## src/rtl/vcore_vexe_input_buf_if.sv

```systemverilog
// Issue/VEXE-side bundle for the vector execution input buffer.
// The master modport is the environment (issue + VEXE); the slave modport is the buffer.
interface vcore_vexe_input_buf_if #(
   parameter int unsigned DEPTH     = 4,
   parameter int unsigned PKT_W     = 64,
   parameter int unsigned OTS_CTR_W = 5
);
   localparam int unsigned CNT_W = $clog2(DEPTH) + 1;

   // Issue side
   logic             in_valid;
   logic             in_ready;
   logic [PKT_W-1:0] in_pkt;
   // VEXE side
   logic             out_valid;
   logic             out_ready;
   logic [PKT_W-1:0] out_pkt;
   // Status and control
   logic             nearfull;
   logic [CNT_W-1:0] count;
   logic             flush;
   logic             retire;
   logic [OTS_CTR_W-1:0] ots_cnt;
   logic             ots_err;

   modport master (
      output in_valid, in_pkt, out_ready, flush, retire,
      input  in_ready, out_valid, out_pkt, nearfull, count, ots_cnt, ots_err
   );

   modport slave (
      input  in_valid, in_pkt, out_ready, flush, retire,
      output in_ready, out_valid, out_pkt, nearfull, count, ots_cnt, ots_err
   );
endinterface

```

## src/rtl/vcore_vexe_input_buf.sv

```systemverilog
// Decoupling buffer between vcore issue and the VEXE lanes: in-order show-ahead FIFO,
// near-full throttle hint, and a dispatched-but-not-retired counter that gates dispatch.
module vcore_vexe_input_buf #(
   parameter int unsigned DEPTH          = 4,
   parameter int unsigned NEARFULL_THSHD = 2,
   parameter int unsigned PKT_W          = 64,
   parameter int unsigned OTS_CTR_W      = 5
) (
   input logic                      clk,
   input logic                      rstn,
   vcore_vexe_input_buf_if.slave    bus
);
   localparam int unsigned PTR_W = $clog2(DEPTH);
   localparam int unsigned CNT_W = PTR_W + 1;

   localparam logic [CNT_W-1:0]     CntOne   = CNT_W'(1);
   localparam logic [CNT_W-1:0]     CntFull  = CNT_W'(DEPTH);
   localparam logic [CNT_W-1:0]     CntNear  = CNT_W'(NEARFULL_THSHD);
   localparam logic [PTR_W-1:0]     PtrOne   = PTR_W'(1);
   localparam logic [OTS_CTR_W-1:0] OtsOne   = OTS_CTR_W'(1);
   localparam logic [OTS_CTR_W-1:0] OtsLimit = '1;

   logic [PKT_W-1:0]     mem_q [DEPTH];
   logic [PKT_W-1:0]     mem_d [DEPTH];
   logic [PTR_W-1:0]     rd_ptr_q, rd_ptr_d;
   logic [PTR_W-1:0]     wr_ptr_q, wr_ptr_d;
   logic [CNT_W-1:0]     count_q, count_d;
   logic [OTS_CTR_W-1:0] ots_cnt_q, ots_cnt_d;
   logic                 ots_err_q, ots_err_d;

   logic in_ready;
   logic out_valid;
   logic push;
   logic pop;

   // Handshake qualification: full blocks push even with a concurrent pop (no bypass),
   // and flush suppresses both sides for its cycle.
   always_comb begin
      in_ready  = (count_q != CntFull) && !bus.flush;
      out_valid = (count_q != '0) && (ots_cnt_q != OtsLimit) && !bus.flush;
      push      = bus.in_valid && in_ready;
      pop       = out_valid && bus.out_ready;
   end

   // Output drive: head entry shown directly from storage.
   always_comb begin
      bus.in_ready  = in_ready;
      bus.out_valid = out_valid;
      bus.out_pkt   = mem_q[rd_ptr_q];
      bus.nearfull  = count_q >= CntNear;
      bus.count     = count_q;
      bus.ots_cnt   = ots_cnt_q;
      bus.ots_err   = ots_err_q;
   end

   // Storage write on accepted push.
   always_comb begin
      mem_d = mem_q;
      if (push) begin
         mem_d[wr_ptr_q] = bus.in_pkt;
      end
   end

   // Pointer and occupancy next state; flush overrides any FIFO update.
   always_comb begin
      rd_ptr_d = rd_ptr_q;
      wr_ptr_d = wr_ptr_q;
      count_d  = count_q;
      if (bus.flush) begin
         rd_ptr_d = '0;
         wr_ptr_d = '0;
         count_d  = '0;
      end else begin
         // Power-of-two depth: pointer increment wraps DEPTH-1 -> 0 naturally.
         if (push) wr_ptr_d = wr_ptr_q + PtrOne;
         if (pop)  rd_ptr_d = rd_ptr_q + PtrOne;
         unique case ({push, pop})
            2'b10:   count_d = count_q + CntOne;
            2'b01:   count_d = count_q - CntOne;
            default: count_d = count_q;
         endcase
      end
   end

   // Outstanding tracking: dispatch increments, retire decrements; an unmatched retire at zero
   // saturates and latches the error until reset.
   always_comb begin
      ots_cnt_d = ots_cnt_q;
      ots_err_d = ots_err_q;
      unique case ({pop, bus.retire})
         2'b10: ots_cnt_d = ots_cnt_q + OtsOne;
         2'b01: begin
            if (ots_cnt_q == '0) begin
               ots_err_d = 1'b1;
            end else begin
               ots_cnt_d = ots_cnt_q - OtsOne;
            end
         end
         default: ots_cnt_d = ots_cnt_q;
      endcase
   end

   // Control state register with asynchronous reset.
   always_ff @(posedge clk or negedge rstn) begin
      if (!rstn) begin
         rd_ptr_q  <= '0;
         wr_ptr_q  <= '0;
         count_q   <= '0;
         ots_cnt_q <= '0;
         ots_err_q <= 1'b0;
      end else begin
         rd_ptr_q  <= rd_ptr_d;
         wr_ptr_q  <= wr_ptr_d;
         count_q   <= count_d;
         ots_cnt_q <= ots_cnt_d;
         ots_err_q <= ots_err_d;
      end
   end

   // Packet storage is not reset; occupancy alone defines validity.
   always_ff @(posedge clk) begin
      mem_q <= mem_d;
   end
endmodule

```

## src/flat_wrapper.sv

```systemverilog
// flat-port wrapper written by rule: the top's interface ports become plain ports
module vcore_vexe_input_buf_flat 
#(
   parameter int unsigned DEPTH          = 4,
   parameter int unsigned NEARFULL_THSHD = 2,
   parameter int unsigned PKT_W          = 64,
   parameter int unsigned OTS_CTR_W      = 5
)
  (clk, rstn, bus_in_valid, bus_in_pkt, bus_out_ready, bus_flush, bus_retire, bus_in_ready, bus_out_valid, bus_out_pkt, bus_nearfull, bus_count, bus_ots_cnt, bus_ots_err);
  vcore_vexe_input_buf_if #(.DEPTH(DEPTH), .PKT_W(PKT_W), .OTS_CTR_W(OTS_CTR_W)) bus_i ();
  input logic clk;
  input logic rstn;
  input wire logic [$bits(bus_i.in_valid)-1:0] bus_in_valid;
  input wire logic [$bits(bus_i.in_pkt)-1:0] bus_in_pkt;
  input wire logic [$bits(bus_i.out_ready)-1:0] bus_out_ready;
  input wire logic [$bits(bus_i.flush)-1:0] bus_flush;
  input wire logic [$bits(bus_i.retire)-1:0] bus_retire;
  output wire logic [$bits(bus_i.in_ready)-1:0] bus_in_ready;
  output wire logic [$bits(bus_i.out_valid)-1:0] bus_out_valid;
  output wire logic [$bits(bus_i.out_pkt)-1:0] bus_out_pkt;
  output wire logic [$bits(bus_i.nearfull)-1:0] bus_nearfull;
  output wire logic [$bits(bus_i.count)-1:0] bus_count;
  output wire logic [$bits(bus_i.ots_cnt)-1:0] bus_ots_cnt;
  output wire logic [$bits(bus_i.ots_err)-1:0] bus_ots_err;
  assign bus_i.in_valid = bus_in_valid;
  assign bus_i.in_pkt = bus_in_pkt;
  assign bus_i.out_ready = bus_out_ready;
  assign bus_i.flush = bus_flush;
  assign bus_i.retire = bus_retire;
  assign bus_in_ready = bus_i.in_ready;
  assign bus_out_valid = bus_i.out_valid;
  assign bus_out_pkt = bus_i.out_pkt;
  assign bus_nearfull = bus_i.nearfull;
  assign bus_count = bus_i.count;
  assign bus_ots_cnt = bus_i.ots_cnt;
  assign bus_ots_err = bus_i.ots_err;
  vcore_vexe_input_buf #(.DEPTH(DEPTH), .NEARFULL_THSHD(NEARFULL_THSHD), .PKT_W(PKT_W), .OTS_CTR_W(OTS_CTR_W)) u_core (.clk(clk), .rstn(rstn), .bus(bus_i));
endmodule
```

## config.mk

```make
export PLATFORM = asap7
export DESIGN_NAME = vcore_vexe_input_buf_flat
export DESIGN_NICKNAME = d
export VERILOG_FILES = /design/src/rtl/vcore_vexe_input_buf_if.sv /design/src/rtl/vcore_vexe_input_buf.sv /design/src/flat_wrapper.sv
export SDC_FILE = /design/constraint.sdc
export NUM_CORES = 1
export LEC_CHECK = 0
export ABC_AREA = 1
export BUFFER_PORTS_ARGS = -buffer_cell BUFx2_ASAP7_75t_R
export CORE_MARGIN = 1.5
export CORE_UTILIZATION = 52
export CORNER = WC
export CTS_CLUSTER_DIAMETER = 40
export DETAILED_ROUTE_END_ITERATION = 10
export PLACE_DENSITY = 0.74
export SLEW_MARGIN = 15
export SYNTH_ARGS = -nofsm -noshare
export SYNTH_HDL_FRONTEND = slang
export SYNTH_SLANG_ARGS = --single-unit
```

## constraint.sdc

```tcl
# times in ps, capacitances in fF
create_clock -name clk -period 1484 [get_ports clk]
set_clock_uncertainty 5 [all_clocks]
set_input_delay 148.4 -clock clk [delete_from_list [all_inputs] [get_ports clk]]
set_output_delay 148.4 -clock clk [all_outputs]
set_load 2 [all_outputs]
```

==> out/qor.txt, run 1 <==
Gr ovfl total - 0
Avg Inst Size Synth - 0.133 sq um
IO Pins - 146
CTS resizes - 0
Critical Path AT - 680 ps
Clock tree buffer depth - 3
Total routed wirelength - 3230 microns
Distinct cells, synth - 30
CTS tree - built
DIE AREA - 451 sq um
CP delay by family, top - buffers and inverters
Cts hold-fix bufs - 0
Lkg Pwr - 2070 nW
Synth area leader - DFFHQNx1
Worst Setup End Kind - output port
Total core area - 329 sq um
Setup repair after global routing missed its margin - no
M3 routed WL - 1470 microns
Data required, critical path - 1331 ps
Gr usage total - 8.41%
Placed Instances - 1502
DRC - 0
Flop and latch count out of synthesis - 269
Final Setup Violations - 0
Crit path cell chain - BUFx5, BUFx2, AO21x1, AO21x1, NAND2x1, BUFx2
DR vias - 11300
Largest net degree at the start of global routing - 93
Async S/R FF share, synth - 4.83%
DRT Pass-1 Iters - 4
Post-synth top area share - 43.1%
Non-filler instance count after layout - 1563
Fin. max-slew vios - 0
Drt initial violations - 191
Crit path buf inv count - 3
Status - finished, final reports clean
Area post-placement - 178 sq um
Max-slew headroom - 20.9%
RD Place Congestion - 0.552
Detail Route M4 WL - 302 microns
Max incr delay on CP - 155 ps
Pin slew with the least headroom to its limit - 253 ps
Layout Area Growth over Synthesis - 8.25%
Post-DRT Antenna Nets - 0
Postcts setup bufs - 0
Post-DR vias/cell - 7.21
Total negative slack - 0 ps
Routed length per instance - 2.06 microns
Post-layout util - 56.9%
Buffers on Ports - 145
Final Hold Vio Count - 0
Die W - 21.2 microns
Vias in the first global route - 10400
First-pass GRT wire length - 5160 microns
Synth Flop Type - DFFHQNx1
CTS root buf - BUFx4
Top-count cell post-synth - AO21x1
Nets - 1478
Startpoint types - flip-flop
Clk pin slew, worst setup/hold paths - 21 ps
YS warnings - 1
# H-tree levels - 2
Synth top cells by count - AO21x1 (480), NOR2x1 (264), DFFHQNx1 (256)
Fin crit period - 834 ps
Largest cells by area after synthesis - DFFHQNx1 (43%), AO21x1 (24%), NOR2x1 (13%), NAND2x1 (3.7%), DFFASRHQNx1 (2.8%)
Hold slack - 14.6 ps
Syn Inst Count - 1298
CTS buffer count - 34
Site Rows - 67
Power Density - 3850 mW/mm^2
Share of cells above drive strength 1 - 19.5%
Final period utilization - 56.2%
DIE HEIGHT - 21.2 microns
Mapped cell area - 173 sq um
Max-Cap Viols - 0
Hold/Removal Path Class - in2async
Peak supply drop - 0.909 mV
M2 wire length - 1330 microns
Crit-path slowest cell - BUFx2
Effective utilization at floorplan - 52.6%
DP Wirelength - 1970 microns
Post-route cell area - 187 sq um
Peak Freq - 1200 MHz
Seq/Total Area, Yosys - 46.0%
CP Class - reg2out
Top Layer Used - M5
Antenna Cells - 0
Clock latency on the worst-skew pair - 133 ps
Num Clock Sinks - 269
Crit Path Max Fanout - 92
-- cells in the final DEF, fill, tap and decap left out, types with 4 or more instances in the layout --
cell type    instances
DFFASRHQNx1         13
INVx1               23
OAI21x1              8
AO21x2              40
BUFx4f               8
NAND2x1             74
BUFx10               5
BUFx2              160
DFFHQNx1           256
BUFx5                5
AND3x1               4
AND2x2               5
AOI21x1              4
TIEHIx1             13
AO21x1             480
BUFx4                5
BUFx8               32
NOR2x1             264
-- worst register-to-register path: cells and delay by family (launching register included) --
family | cells | stage delay [ps]
AND/OR/NAND/NOR | 6 | 321
buffers and inverters | 2 | 205
flip-flops | 1 | 134
AO/OA/AOI/OAI | 1 | 45
-- per-layer routing --
layer | GRT usage [%] | vias up
M5 | 2.32 | 0
M7 | 0 | -
M4 | 2.58 | 130
M1 | - | 4540
M6 | 0 | 0
M3 | 16.2 | 562
M2 | 20.0 | 6033
-- path summary, 6_finish.rpt --
kind                                startpoint  cells after the start               endpoint  slack [ps]
max                         u_core.rd_ptr_q[0]                      6        bus_out_pkt[63]         650
min                                       rstn                      1  u_core.bus.ots_cnt[3]          15
max reg2reg                u_core.bus.count[1]                      9       u_core.mem_q[12]         763
min reg2reg                 u_core.bus.ots_err                      2     u_core.bus.ots_err          97
max in group asynchronous                 rstn                      1     u_core.wr_ptr_q[0]        1427
min in group clk                 bus_in_pkt[4]                      2       u_core.mem_q[68]          49
-- per-stage QoR --
stage	setup WS (ps)	power, mW
6_report	650	0.722
5_1_grt	618	0.748
4_1_cts	651	0.725
3_5_place_dp	782	0.586
3_3_place_gp	790	0.584
2_1_floorplan	874	0.543
-- cells by family (layout without fill, tap and decap cells) --
kind of cell	count (synthesis)	in the layout	share of synthesized area (%)
AO/OA/AOI/OAI	536	536	27.7
XOR/XNOR	3	3	0.278
flip-flops	269	269	46.0
AND/OR/NAND/NOR	361	361	18.8
other	1	13	0.0253
buffers and inverters	126	245	6.99
adder cells (fa/ha/maj)	2	2	0.236
-- flip-flops by register name (all words and copies together), names as in the netlist --
register / cells
u_core.bus.ots_err: 1
u_core.bus.ots_cnt: 5
u_core.bus.count: 3
u_core.rd_ptr_q: 2
u_core.wr_ptr_q: 2
u_core.mem_q: 256
-- report_power, final --
part,switching (mW),internal [mW],total (mW)
logic,0.105,0.135,0.241
registers,0.0470,0.292,0.340
clock network,0.0579,0.0829,0.141
total,0.210,0.510,0.722
-- final cells by class --
| type | instances | area (sq um) |
|---|---|---|
| Sequential cell | 269 | 79.6 |
| Tap cell | 134 | 3.91 |
| Clock buffer | 59 | 8.59 |
| Inverter | 26 | 1.24 |
| Timing Repair Buffer | 160 | 12.1 |
| Fill cell | 1703 | 142 |
| Tie cell | 13 | 0.569 |
| Multi-Input combinational cell | 902 | 81.4 |
Note: power is estimated with default switching activity, not from simulation.
==> run 2: changes to the inputs <==
Settings changed: PLACE_DENSITY 0.74 to 0.76.
Clock period 1484 ps to 725 ps, I/O delays scaled along.
==> run 2 against run 1 <==
  * Clock power is 100% higher
  * Highest routed layer unchanged
  * First-iteration DRC count rose by 16%
  * Largest power group unchanged
  * Routed wire length increased by 4.7%
  * Combinational power grew 110%
  * Setup slack lost 590 ps
  * Critical path depth did not move
==> out/qor.txt, run 2 (same netlist as run 1, synthesis figures left out) <==
Setup repair after global routing missed its margin - no
Post-route cell area - 201 sq um (+7.2%)
Largest Register - u_core.mem_q
Final Hold Vio Count - 0 (unchanged)
CP Class - reg2out
Commonest non-fill, non-tap cells in the layout - AO21x1 (480), BUFx2 (327), NOR2x1 (264)
Peak supply drop - 1.96 mV (+120%)
Data required, critical path - 648 ps (-683 ps)
Post-DRT Antenna Nets - 0 (unchanged)
Largest net degree at the start of global routing - 73 (-22%)
Die W - 21.2 microns (unchanged)
Post-layout util - 61.0% (+4.1 points)
Postcts setup bufs - 0 (unchanged)
DR vias - 12000 (+6.9%)
DIE HEIGHT - 21.2 microns (unchanged)
Antenna Cells - 0 (unchanged)
First-pass GRT wire length - 5520 microns (+7.2%)
Final Setup Violations - 0 (unchanged)
# H-tree levels - 2 (unchanged)
Final period utilization - 92.1%
Clock latency on the worst-skew pair - 133 ps (about the same)
Site Rows - 67 (unchanged)
Commonest non-fill, non-tap cell in the layout - AO21x1
DIE AREA - 451 sq um (unchanged)
DRT Pass-1 Iters - 3 (-1)
Lkg Pwr - 2290 nW (+10%)
Crit path cell chain - INVx4, BUFx3, AO21x1, AO21x1, NAND2x1, BUFx2
Peak Freq - 1500 MHz
Total routed wirelength - 3380 microns (+4.7%)
Crit path top cell by count - AO21x1
Vias in the first global route - 11500 (+11%)
Clock tree buffer depth - 3 (unchanged)
Gr ovfl total - 0 (unchanged)
Nets - 1657 (+12%)
Crit-path slowest cell - DFFASRHQNx1
Area post-placement - 181 sq um (+1.2%)
M2 Use GR - 20.9% (+0.81 points)
Max-slew headroom - 21.6% (+0.66 points)
DP Wirelength - 2080 microns (+5.5%)
M3 Use GR - 18.2% (+2.0 points)
Gr usage total - 8.95% (+0.54 points)
Fin crit period - 668 ps
RD Place Congestion - 0.547 (-0.80%)
Grt M4 use - 2.40% (-0.18 points)
Total negative slack - 0 ps (unchanged)
Pin slew with the least headroom to its limit - 251 ps (-2.11 ps)
Non-filler instance count after layout - 1741 (+11%)
Max incr delay on CP - 124 ps (-32 ps)
Effective utilization at floorplan - 52.6% (unchanged)
Power Density - 7420 mW/mm^2 (+93%)
# fillers - 1645 (-3.4%)
Status - finished, final reports clean
Hold/Removal Path Class - in2reg
CTS buffer count - 35 (+2.9%)
Clk pin slew, worst setup/hold paths - 22 ps (about the same)
DRC - 0 (unchanged)
Share of cells above drive strength 1 - 28.4% (+8.9 points)
Max reg flops - 256 (unchanged)
IO Pins - 146 (unchanged)
CTS root buf - BUFx4
Busiest grt layer - M2
Total core area - 329 sq um (unchanged)
Post-DR vias/cell - 6.92 (-4.0%)
Num Clock Sinks - 269 (unchanged)
CTS tree - built
Routed length per instance - 1.94 microns (-6.0%)
Buffers on Ports - 145 (unchanged)
Max-Cap Viols - 0 (unchanged)
Worst Setup End Kind - output port
Placed Instances - 1521 (+1.3%)
Fin. max-slew vios - 0 (unchanged)
Critical Path AT - 590 ps (-90 ps)
Crit Path Max Fanout - 66 (-28%)
Startpoint types - flip-flop
Layout Area Growth over Synthesis - 16.0%
Drt initial violations - 221 (+16%)
==> run 2: cell count changes in the layout (fill, tap and decap cells not counted), sizes merged <==
cell  delta
BUF    +178
==> run 2: area by class of cell <==
cell class	count	area, sq um	share of cell area (%)
tie cells	13	0.569	0.283
clock buffers	59	8.59	4.28
inverters	26	1.24	0.617
well taps	134	3.91	1.95
repair buffers	338	25.6	12.7
flip-flops and latches	269	79.6	39.6
multi-input cells	902	81.4	40.5
==> run 2: power by group <==
part           switching (mW)  internal [mW]  leakage (nW)
combinational           0.219          0.288          1290
sequential             0.0967          0.597           840
clock                   0.118          0.170           155
total                   0.434           1.05          2290
==> run 2: through the flow <==
stage	worst slack [ps]	power [mW]	hold slack [ps]
3_3_place_gp	142	1.20	83.9
2_1_floorplan	137	1.11	39.3
5_1_grt	27.8	1.54	4.03
4_1_cts	52.5	1.50	0.161
6_report	57.1	1.49	12.8
3_5_place_dp	135	1.20	84.1
==> run 2: worst max-delay path: cells and delay by family (launching register included) <==
| family | cells | cell delay [ps] |
|---|---|---|
| AOI/OAI and AO/OA | 2 | 70 |
| buffers and inverters | 3 | 235 |
| DFF | 1 | 124 |
| and+or+nand+nor | 1 | 16 |
==> run 2: timing repair <==
action | in CTS | in global routing
gates resized for setup | 0 | 0
hold buffers | 159 | 2
hold endpoints to repair | 272 | 8
==> run 2: worst paths after layout <==
path / start / end / slack, ps / depth (start not counted)
min in group asynchronous: rstn / u_core.bus.ots_cnt[2] / 28 / 5
hold reg to reg: u_core.bus.ots_err / u_core.bus.ots_err / 96 / 2
hold / removal: bus_flush / u_core.bus.count[1] / 13 / 4
setup / recovery: u_core.rd_ptr_q[0] / bus_out_pkt[39] / 57 / 6
setup reg to reg: u_core.bus.count[1] / u_core.mem_q[156] / 118 / 9
max in group asynchronous: rstn / u_core.bus.ots_cnt[0] / 651 / 5
==> run 2: routing by layer <==
layer	share of wire, %	vias up	wire (microns)
M1	-	4897	-
M2	40	6411	1350
M3	48	613	1630
M4	8.7	125	294
M5	3.1	0	104
M6	0	0	0
M7	0	-	0
==> run 3: changes to the inputs <==
Settings changed: CTS_BUF_LIST set to BUFx16f_ASAP7_75t_R, PLACE_DENSITY 0.76 to 0.85.
==> run 3 against run 2 <==
  * Routed wire length decreased by 6.0%
  * Clock power shrank 9.0%
  * Core utilization is 4.3 points lower
  * Largest cell class unchanged
  * Via count down 8.0%
  * Sequential share of layout area rose by 3.0 points
  * Worst hold slack worse by 2.5 ps
  * Non-clock buffer count shrank 167
  * Sequential cell count did not move
  * First-iteration DRC count increased by 32%
  * Count of clock-buffer cells in the layout is 40 lower
  * Global-route usage is 0.69 points lower
  * Register-to-register slack got worse by 30 ps
==> out/qor.txt, run 3 (same netlist as run 1, synthesis figures left out) <==
Status - finished, final reports clean
Critical Path AT - 700 ps (+109 ps)
DRC - 0 (unchanged)
First-pass GRT wire length - 5110 microns (-7.5%)
Nets - 1471 (-11%)
Largest net degree at the start of global routing - 68 (-6.8%)
DR vias - 11100 (-8.0%)
Setup repair after global routing missed its margin - no
Routed length per instance - 2.06 microns (+6.1%)
Power Density - 7770 mW/mm^2 (+4.7%)
DIE AREA - 451 sq um (unchanged)
Layout Area Growth over Synthesis - 7.89%
CP Class - reg2reg
Max-Cap Viols - 0 (unchanged)
Reg2reg start - u_core.bus.count[1]
Site Rows - 67 (unchanged)
Hold slack - 10.3 ps (-2.50 ps)
Max reg flops - 256 (unchanged)
Commonest non-fill, non-tap cell in the layout - AO21x1
DRT Pass-1 Iters - 4 (+1)
CTS resizes - 0 (unchanged)
Total core area - 329 sq um (unchanged)
Post-DRT Antenna Nets - 0 (unchanged)
Final period utilization - 87.9% (-4.3 points)
Num Clock Sinks - 269 (unchanged)
Peak Freq - 1570 MHz (+4.8%)
Clock latency on the worst-skew pair - 95 ps (-38 ps)
Post-DR vias/cell - 7.18 (+3.8%)
Worst Setup End Kind - flip-flop
Clk pin slew, worst setup/hold paths - 22 ps (about the same)
Critical Path Source - u_core.bus.count[1]
DP Wirelength - 2060 microns (-0.74%)
Total negative slack - 0 ps (unchanged)
CTS tree - built
CTS buffer count - 16 (-54%)
Max incr delay on CP - 134 ps (+10 ps)
Gr ovfl total - 0 (unchanged)
Antenna Cells - 0 (unchanged)
Crit Path Max Fanout - 6 (-91%)
Final Setup Violations - 0 (unchanged)
Postcts setup bufs - 0 (unchanged)
IO Pins - 146 (unchanged)
DIE HEIGHT - 21.2 microns (unchanged)
Share of cells above drive strength 1 - 18.3% (-10 points)
Pin slew with the least headroom to its limit - 242 ps (-9.29 ps)
Crit-path slowest cell - DFFASRHQNx1
Fin crit period - 637 ps (-30.8 ps)
Vias in the first global route - 10400 (-9.6%)
Hold wc startpoint - bus_in_pkt[16]
Cts hold-fix bufs - 2 (-99%)
Data required, critical path - 788 ps (+140 ps)
Lkg Pwr - 2110 nW (-7.6%)
Buffers on Ports - 145 (unchanged)
Total routed wirelength - 3180 microns (-6.0%)
Max-slew headroom - 24.5% (+2.9 points)
Final Hold Vio Count - 0 (unchanged)
Largest Register - u_core.mem_q
Commonest non-fill, non-tap cells in the layout - AO21x1 (480), NOR2x1 (264), DFFHQNx1 (256)
Hold/Removal Path Class - in2reg
Gr usage total - 8.26% (-0.69 points)
Fin. max-slew vios - 0 (unchanged)
Effective utilization at floorplan - 52.6% (unchanged)
Startpoint types - flip-flop
Die W - 21.2 microns (unchanged)
# H-tree levels - 1 (-1)
Drt initial violations - 291 (+32%)
Clock tree buffer depth - 3 (unchanged)
Crit path cell chain - NAND2x2, OAI21x1, AOI211x1, NOR2x1, FAx1, INVx1, AND2x2, AOI21x1, AOI21x1, INVx1, OAI21x1, NAND2x1
RD Place Congestion - 0.552 (+0.90%)
CTS root buf - BUFx16f
Peak supply drop - 2.12 mV (+7.9%)
[run 3: cell count changes in the layout (fill, tap and decap cells not counted)]
cell	previous run	this run
BUFx5	6	9
BUFx8	32	0
BUFx2	327	153
BUFx16f	0	19
INVx2	0	6
INVx1	23	24
BUFx3	7	1
INVx3	2	4
BUFx4f	8	0
BUFx10	4	0
BUFx4	5	0
[run 3: final cells by class]
type                            instances  area [sq um]
Inverter                               26          1.24
Multi-Input combinational cell        902          81.4
Sequential cell                       269          79.6
Clock inverter                          9         0.539
Timing Repair Buffer                  171          13.5
Tie cell                               13         0.569
Tap cell                              134          3.91
Fill cell                            1630           142
Clock buffer                           19          6.09
[run 3: stage by stage]
| stage | cell area, sq um | instances | util [%] | worst slack (ps) | power, mW |
|---|---|---|---|---|---|
| after CTS | 187 | 1543 | 56.7 | 87.1 | 1.46 |
| after global placement | 180 | 1513 | 54.7 | 105 | 1.19 |
| after detailed placement | 180 | 1513 | 54.7 | 83.5 | 1.20 |
| after floorplan | 174 | 1310 | - | 137 | 1.11 |
| after global routing | 187 | 1543 | 56.7 | 53.9 | 1.50 |
| final | 187 | 1543 | 56.7 | 88.0 | 1.45 |
[run 3: path summary, 6_finish.rpt]
path / endpoint / slack (ps) / cells after the start
hold reg to reg: u_core.bus.ots_err / 94 / 2
max in group asynchronous: u_core.rd_ptr_q[1] / 660 / 3
setup / recovery: u_core.bus.ots_cnt[4] / 88 / 12
hold / removal: u_core.mem_q[80] / 10 / 2
setup reg to reg: u_core.bus.ots_cnt[4] / 88 / 12
min in group asynchronous: u_core.bus.ots_cnt[0] / 21 / 3
[run 3: critical path, delay by kind of cell, from the launching register on]
kind            cells  cell delay, ps
flops               1             134
simple gates        4             190
compound gates      5             157
buf+inv             2              60
fa+ha+maj           1              61
[run 3: per-layer routing]
layer	share of wire, %	track usage (%)	vias to the layer above	wire [microns]
M7	0	0	-	0
M6	0	0	0	0
M5	3.5	2.00	0	110
M4	9.2	2.20	108	293
M3	47	16.4	558	1490
M2	40	19.6	5904	1280
M1	-	-	4513	-
[run 3: where the power goes]
group	switching, mW	leakage [nW]	internal (mW)	total, mW
sequential	0.0961	840	0.597	0.694
clock	0.119	141	0.144	0.262
combinational	0.216	1130	0.278	0.495
